===== config.mk =====
export PLATFORM = ihp-sg13g2
export DESIGN_NAME = ecc_sed_enc_arbiter
export DESIGN_NICKNAME = d
export VERILOG_FILES = /design/src/rtl/ecc_sed_pkg.sv /design/src/rtl/ecc_sed_rr_pick.sv /design/src/rtl/ecc_sed_enc_arbiter.sv
export SDC_FILE = /design/constraint.sdc
export NUM_CORES = 1
export LEC_CHECK = 0
export BUFFER_PORTS_ARGS = -buffer_cell sg13g2_buf_4
export CAP_MARGIN = 10
export CORE_MARGIN = 30
export CORE_UTILIZATION = 42
export DETAILED_ROUTE_END_ITERATION = 8
export MAX_ROUTING_LAYER = Metal4
export PLACE_DENSITY = 0.78
export SYNTH_ARGS = -nofsm -noshare
export SYNTH_HDL_FRONTEND = slang
export SYNTH_HIERARCHICAL = 1
export SYNTH_SLANG_ARGS = --single-unit

===== constraint.sdc =====
create_clock -name clk -period 1.7 [get_ports clk]
set_input_delay 0.34 -clock clk [delete_from_list [all_inputs] [get_ports clk]]
set_output_delay 0.34 -clock clk [all_outputs]
set_load 0.05 [all_outputs]

===== src/rtl/ecc_sed_pkg.sv =====
// Shared definitions for the single-error-detect (parity) encoder path.
package ecc_sed_pkg;

  localparam int unsigned DATA_W      = 12;
  localparam int unsigned CW_W        = DATA_W + 1;
  localparam int unsigned NUM_REQ_MAX = 8;

  typedef logic [CW_W-1:0] sed_cw_t;

  // Width of a requester index for n requesters.
  function automatic int unsigned rr_id_w(input int unsigned n);
    return $clog2(n);
  endfunction

endpackage


===== src/rtl/ecc_sed_rr_pick.sv =====
// Combinational rotating-priority picker: first set bit of req at or above ptr,
// wrapping modulo N.
module ecc_sed_rr_pick
  import ecc_sed_pkg::*;
#(
  parameter int unsigned N = 4,
  localparam int unsigned W = rr_id_w(N)
) (
  input  logic [N-1:0] req,
  input  logic [W-1:0] ptr,
  output logic [W-1:0] gnt_idx,
  output logic         any
);

  // Walk the requesters in rotation order starting at ptr; keep the first hit.
  always_comb begin
    gnt_idx = '0;
    any     = 1'b0;
    for (int unsigned k = 0; k < N; k++) begin
      int unsigned idx;
      idx = (32'(ptr) + k) % N;
      if (!any && req[W'(idx)]) begin
        any     = 1'b1;
        gnt_idx = W'(idx);
      end
    end
  end

endmodule


===== src/rtl/ecc_sed_enc_arbiter.sv =====
// Round-robin scheduler sharing one parity encoder between NUM_REQ requesters,
// with a single-entry result register on a valid/ready output stream.
module ecc_sed_enc_arbiter
  import ecc_sed_pkg::*;
#(
  parameter int unsigned NUM_REQ = 4,
  parameter int unsigned DATA_W  = 12,
  parameter int unsigned CNT_W   = 16,
  localparam int unsigned ID_W   = rr_id_w(NUM_REQ)
) (
  input  logic                      clk,
  input  logic                      rst,
  input  logic [NUM_REQ-1:0]        req_valid,
  input  logic [NUM_REQ*DATA_W-1:0] req_data,
  output logic [NUM_REQ-1:0]        req_ready,
  output logic [DATA_W-1:0]         enc_data,
  output logic                      enc_data_valid,
  input  logic [DATA_W:0]           enc_codeword,
  input  logic                      enc_valid,
  output logic                      out_valid,
  input  logic                      out_ready,
  output logic [DATA_W:0]           out_codeword,
  output logic [ID_W-1:0]           out_id,
  output logic [CNT_W-1:0]          accept_cnt
);

  logic [ID_W-1:0]  ptr_q, ptr_d;
  logic             out_valid_q, out_valid_d;
  logic [DATA_W:0]  out_cw_q, out_cw_d;
  logic [ID_W-1:0]  out_id_q, out_id_d;
  logic [CNT_W-1:0] cnt_q, cnt_d;

  logic [ID_W-1:0]  gnt_idx;
  logic             any_req;
  logic             slot_free;
  logic             accept;

  ecc_sed_rr_pick #(.N(NUM_REQ)) u_pick (
    .req     (req_valid),
    .ptr     (ptr_q),
    .gnt_idx (gnt_idx),
    .any     (any_req)
  );

  assign slot_free = !out_valid_q || out_ready;
  assign accept    = enc_data_valid && enc_valid;

  // Steer the granted requester to the encoder and raise its ready.
  always_comb begin
    enc_data_valid = any_req && slot_free;
    req_ready      = '0;
    enc_data       = '0;
    for (int unsigned i = 0; i < NUM_REQ; i++) begin
      if (gnt_idx == ID_W'(i)) begin
        req_ready[i] = enc_data_valid;
        if (any_req) enc_data = req_data[i*DATA_W +: DATA_W];
      end
    end
  end

  // Result register, rotation pointer and saturating accept counter.
  // An accept while draining overwrites the register so out_valid never drops.
  always_comb begin
    ptr_d       = ptr_q;
    out_valid_d = out_valid_q;
    out_cw_d    = out_cw_q;
    out_id_d    = out_id_q;
    cnt_d       = cnt_q;
    if (accept) begin
      out_valid_d = 1'b1;
      out_cw_d    = enc_codeword;
      out_id_d    = gnt_idx;
      ptr_d       = (gnt_idx == ID_W'(NUM_REQ - 1)) ? '0 : gnt_idx + 1'b1;
      if (cnt_q != '1) cnt_d = cnt_q + 1'b1;
    end else if (out_ready) begin
      out_valid_d = 1'b0;
    end
  end

  // State registers with asynchronous reset.
  always_ff @(posedge clk or posedge rst) begin
    if (rst) begin
      ptr_q       <= '0;
      out_valid_q <= 1'b0;
      out_cw_q    <= '0;
      out_id_q    <= '0;
      cnt_q       <= '0;
    end else begin
      ptr_q       <= ptr_d;
      out_valid_q <= out_valid_d;
      out_cw_q    <= out_cw_d;
      out_id_q    <= out_id_d;
      cnt_q       <= cnt_d;
    end
  end

  assign out_valid    = out_valid_q;
  assign out_codeword = out_cw_q;
  assign out_id       = out_id_q;
  assign accept_cnt   = cnt_q;

endmodule


==> summary.txt <==
Cells and area
  • Area grow syn2layout: 62.00%
  • Finished Layout Cells: 319
  • Post-route cell area: ~0.0056 sq mm
  • Filler instances: approximately 360
  • Most common cell after layout, fill and taps aside: buf_4
  • Highest-count cells in the layout ignoring fill and taps: buf_4, dfrbpq_1, mux2_1, and2_1, inv_1
  • Antenna cell count: 0
  • Share of post-route cells with drive strength above 1: 0.4483
  • Fin nets: 384

Clock network
  • Worst skew pair latency: about 0.22 ns
  • Clock Sinks: 34
  • Num CTS Buffers: 9
  • Clock buffer depth: 2
  • Hold buffer count at cts: 0
  • Reg clk slew, reported paths: around 0.040 ns
  • CTS tree: done
  • Root buf cell: buf_4
  • Htree depth: 3

Place
  • Placed Cells: between 300 and 400
  • GP Congestion: approximately 0.69
  • Setup slack at placement: between 0.000015 and 0.00002 ns
  • Area after DPL: between 0.005 and 0.006 sq mm
  • I/O Buffers: approximately 120
  • DP HPWL: between 9000 and 10,000 um

STA
  • FMAX: 0.5825 GHz
  • Post-Route Skew: between 0.004 and 0.005 ns
  • Worst Max-Slew Pin Slew: around 0.35 ns
  • Slew HR: 0.8621
  • RSZ-0062 raised after global routing: true
  • Setup slack after layout: -0.01668 ns
  • Fin. max-slew vios: 0
  • Period utilization: 1.010
  • Max-fanout violation count: 0
  • Hold violation count in the final report: 0
  • Final Critical Period: approximately 1.7 ns
  • Endpoints failing setup: 5
  • Setup TNS Final: -0.03854 ns

Power
  • Power Total: 0.003514 W
  • Lkg Pwr: about 200 nW
  • Cell Pwr Density: around 620 mW/mm^2
  • Max IR drop VDD: around 0.0055 V

Logic synthesis
  • Main combinational cell family by area after synthesis: multiplexers
  • Synth cell types: 28
  • Syn Inst Count: approximately 170
  • Syn avg cell area: 20.18 sq um
  • Ys Warns: 4
  • Syn_nets: ~240
  • Compound-Gate Fraction of Synth Area: 0.04546
  • Top area cells in the synthesized netlist: dfrbpq_1, mux4_1, mux2_1
  • Post-synthesis simple-gate area fraction: 0.1814
  • Area leader, netlist: dfrbpq_1
  • Yosys top cell area share: 0.4799
  • Seq cells post-synth: 34
  • Main synth FF type: dfrbpq_1
  • Register area share after synthesis: 0.4799
  • XOR/XNOR Fraction of Synth Area: 0.02509
  • Synth Cell Area: 0.003471 sq mm
  • Post-synthesis mux area share: 0.2363

Die
  • Die area: between 0.02 and 0.025 sq mm
  • Starting Density: 0.4424
  • Chip height: about 150 um
  • Die span in x: around 150 um
  • Tap cells: 0
  • Core ar.: between 0.007 and 0.008 sq mm
  • Ports: 118
  • Row Count: 23

Global routing
  • Antenna violations before repair: 0
  • GR Overflow Total: 0
  • First-pass GRT wire length: 14,750 um
  • Largest net degree at the start of global routing: 9
  • Total track usage: 0.08756
  • Vias in the first global route: approximately 1.9k

Drt
  • Via-to-Cell Ratio: around 5.7
  • Antenna viol nets, final: 0
  • Initial DRC count: 79
  • Residual DRC: 0
  • Post-Route WL: roughly 11,000 um
  • DR pass1 iterations: 4
  • Vias after detailed routing: ~1.8k
  • Post-DR wirelength/cell: between 30 and 40 um

Outcome
  • Outcome: complete, but fails checks
  • Failing checks: negative setup slack

Setup path
  • WS Path Type: flip-flop to primary output
  • Critical-path maximum fanout: 8
  • WP data required: approximately 1.4 ns
  • Worst EP arrival: approximately 1.4 ns
  • CP Launch Type: flip-flop
  • Element type at the critical path end: primary output

Worst hold path
  • Min-Delay Path Class: primary input to flip-flop

Flow run
  • Max-Cap Viols: 0
==> routing by layer <==
| layer | wire, um | track usage | share of wire | up-vias |
|---|---|---|---|---|
| Metal5 | 0 | - | 0 | - |
| Metal4 | 104 | 0 | 0.0097 | 0 |
| Metal1 | - | - | - | 947 |
| Metal2 | 6913 | 0.1800 | 0.64 | 836 |
| Metal3 | 3756 | 0.08378 | 0.35 | 22 |
==> power by group <==
group / internal (W) / switching, W / total (W)
clock network: 0.000204 / 0.000190 / 0.000395
registers: 0.00130 / 0.0000948 / 0.00139
logic: 0.000857 / 0.000871 / 0.00173
==> final timing paths <==
check / from / end / slack, ns / cells after the start
setup reg to reg: accept_cnt[0]$_DFFE_PP0P_ / accept_cnt[14]$_DFFE_PP0P_ / 0.44 / 5
min in group asynchronous: rst / out_codeword[6]$_DFFE_PP0P_ / 0.46 / 2
max in group asynchronous: rst / out_valid$_DFFE_PP0P_ / 0.94 / 3
setup / recovery: ptr_q[1]$_DFFE_PP0P_ / enc_data[10] / -0.02 / 7
hold / removal: enc_codeword[8] / out_codeword[8]$_DFFE_PP0P_ / 0.31 / 2
hold reg to reg: accept_cnt[6]$_DFFE_PP0P_ / accept_cnt[6]$_DFFE_PP0P_ / 0.31 / 1
==> cell usage after synthesis, types with 2 or more instances <==
library cell  count
xnor2_1           5
nand2b_1          4
nand2_1          12
nand3_1           4
a21oi_1          10
buf_2             2
and3_1            4
mux4_1           12
and2_1           18
o21ai_1           2
nor3_1            4
nor2_1            8
inv_1             9
buf_1             6
nand4_1           6
a22oi_1           2
mux2_1           20
dfrbpq_1         34
==> timing repair <==
action                                  in CTS  in global routing
pin swaps                                    3                  1
endpoints found under the hold margin        0                  0
gates resized for setup                     12                  4
setup buffers                                2                  0
endpoints found under the setup margin      13                 15
cloned                                       0                  0
==> final cells by class <==
type	count	area (sq um)	share of cell area
repair buffers	140	2029	0.3608
multi-input cells	121	1715	0.3049
flip-flops and latches	34	1667	0.2965
clock buffers	9	130.6	0.02323
inverters	9	48.99	0.008712
clock inverters	6	32.66	0.005808
==> flip-flops by register name (all words and copies together) (netlist names) <==
name	count
accept_cnt	16
out_codeword	13
out_id	2
ptr_q	2
out_valid	1
==> cells by family (layout without fill, tap and decap cells) <==
logic type,after synthesis,after routing
multiplexers,32,32
flip-flops,34,34
XOR/XNOR,6,6
AO/OA/AOI/OAI,16,16
AND/OR/NAND/NOR,67,67
buffers and inverters,17,164
==> critical path, cell delays in order (launching register included) <==
cell and delay [ns]:
dfrbpq_2 0.19, mux2_1 0.16, a221oi_1 0.14, buf_2 0.14
buf_8 0.11, mux4_1 0.23, and2_1 0.10, buf_8 0.09
==> metrics by stage <==
step	util	hold slack (ns)
6_report	0.7167	0.3087
4_1_cts	0.7130	0.2978
3_5_place_dp	0.6792	0.3039
3_3_place_gp	0.6792	0.2951
5_1_grt	0.7167	0.2896
2_1_floorplan	-	0.3069
Note: power is estimated with default switching activity, not from simulation.
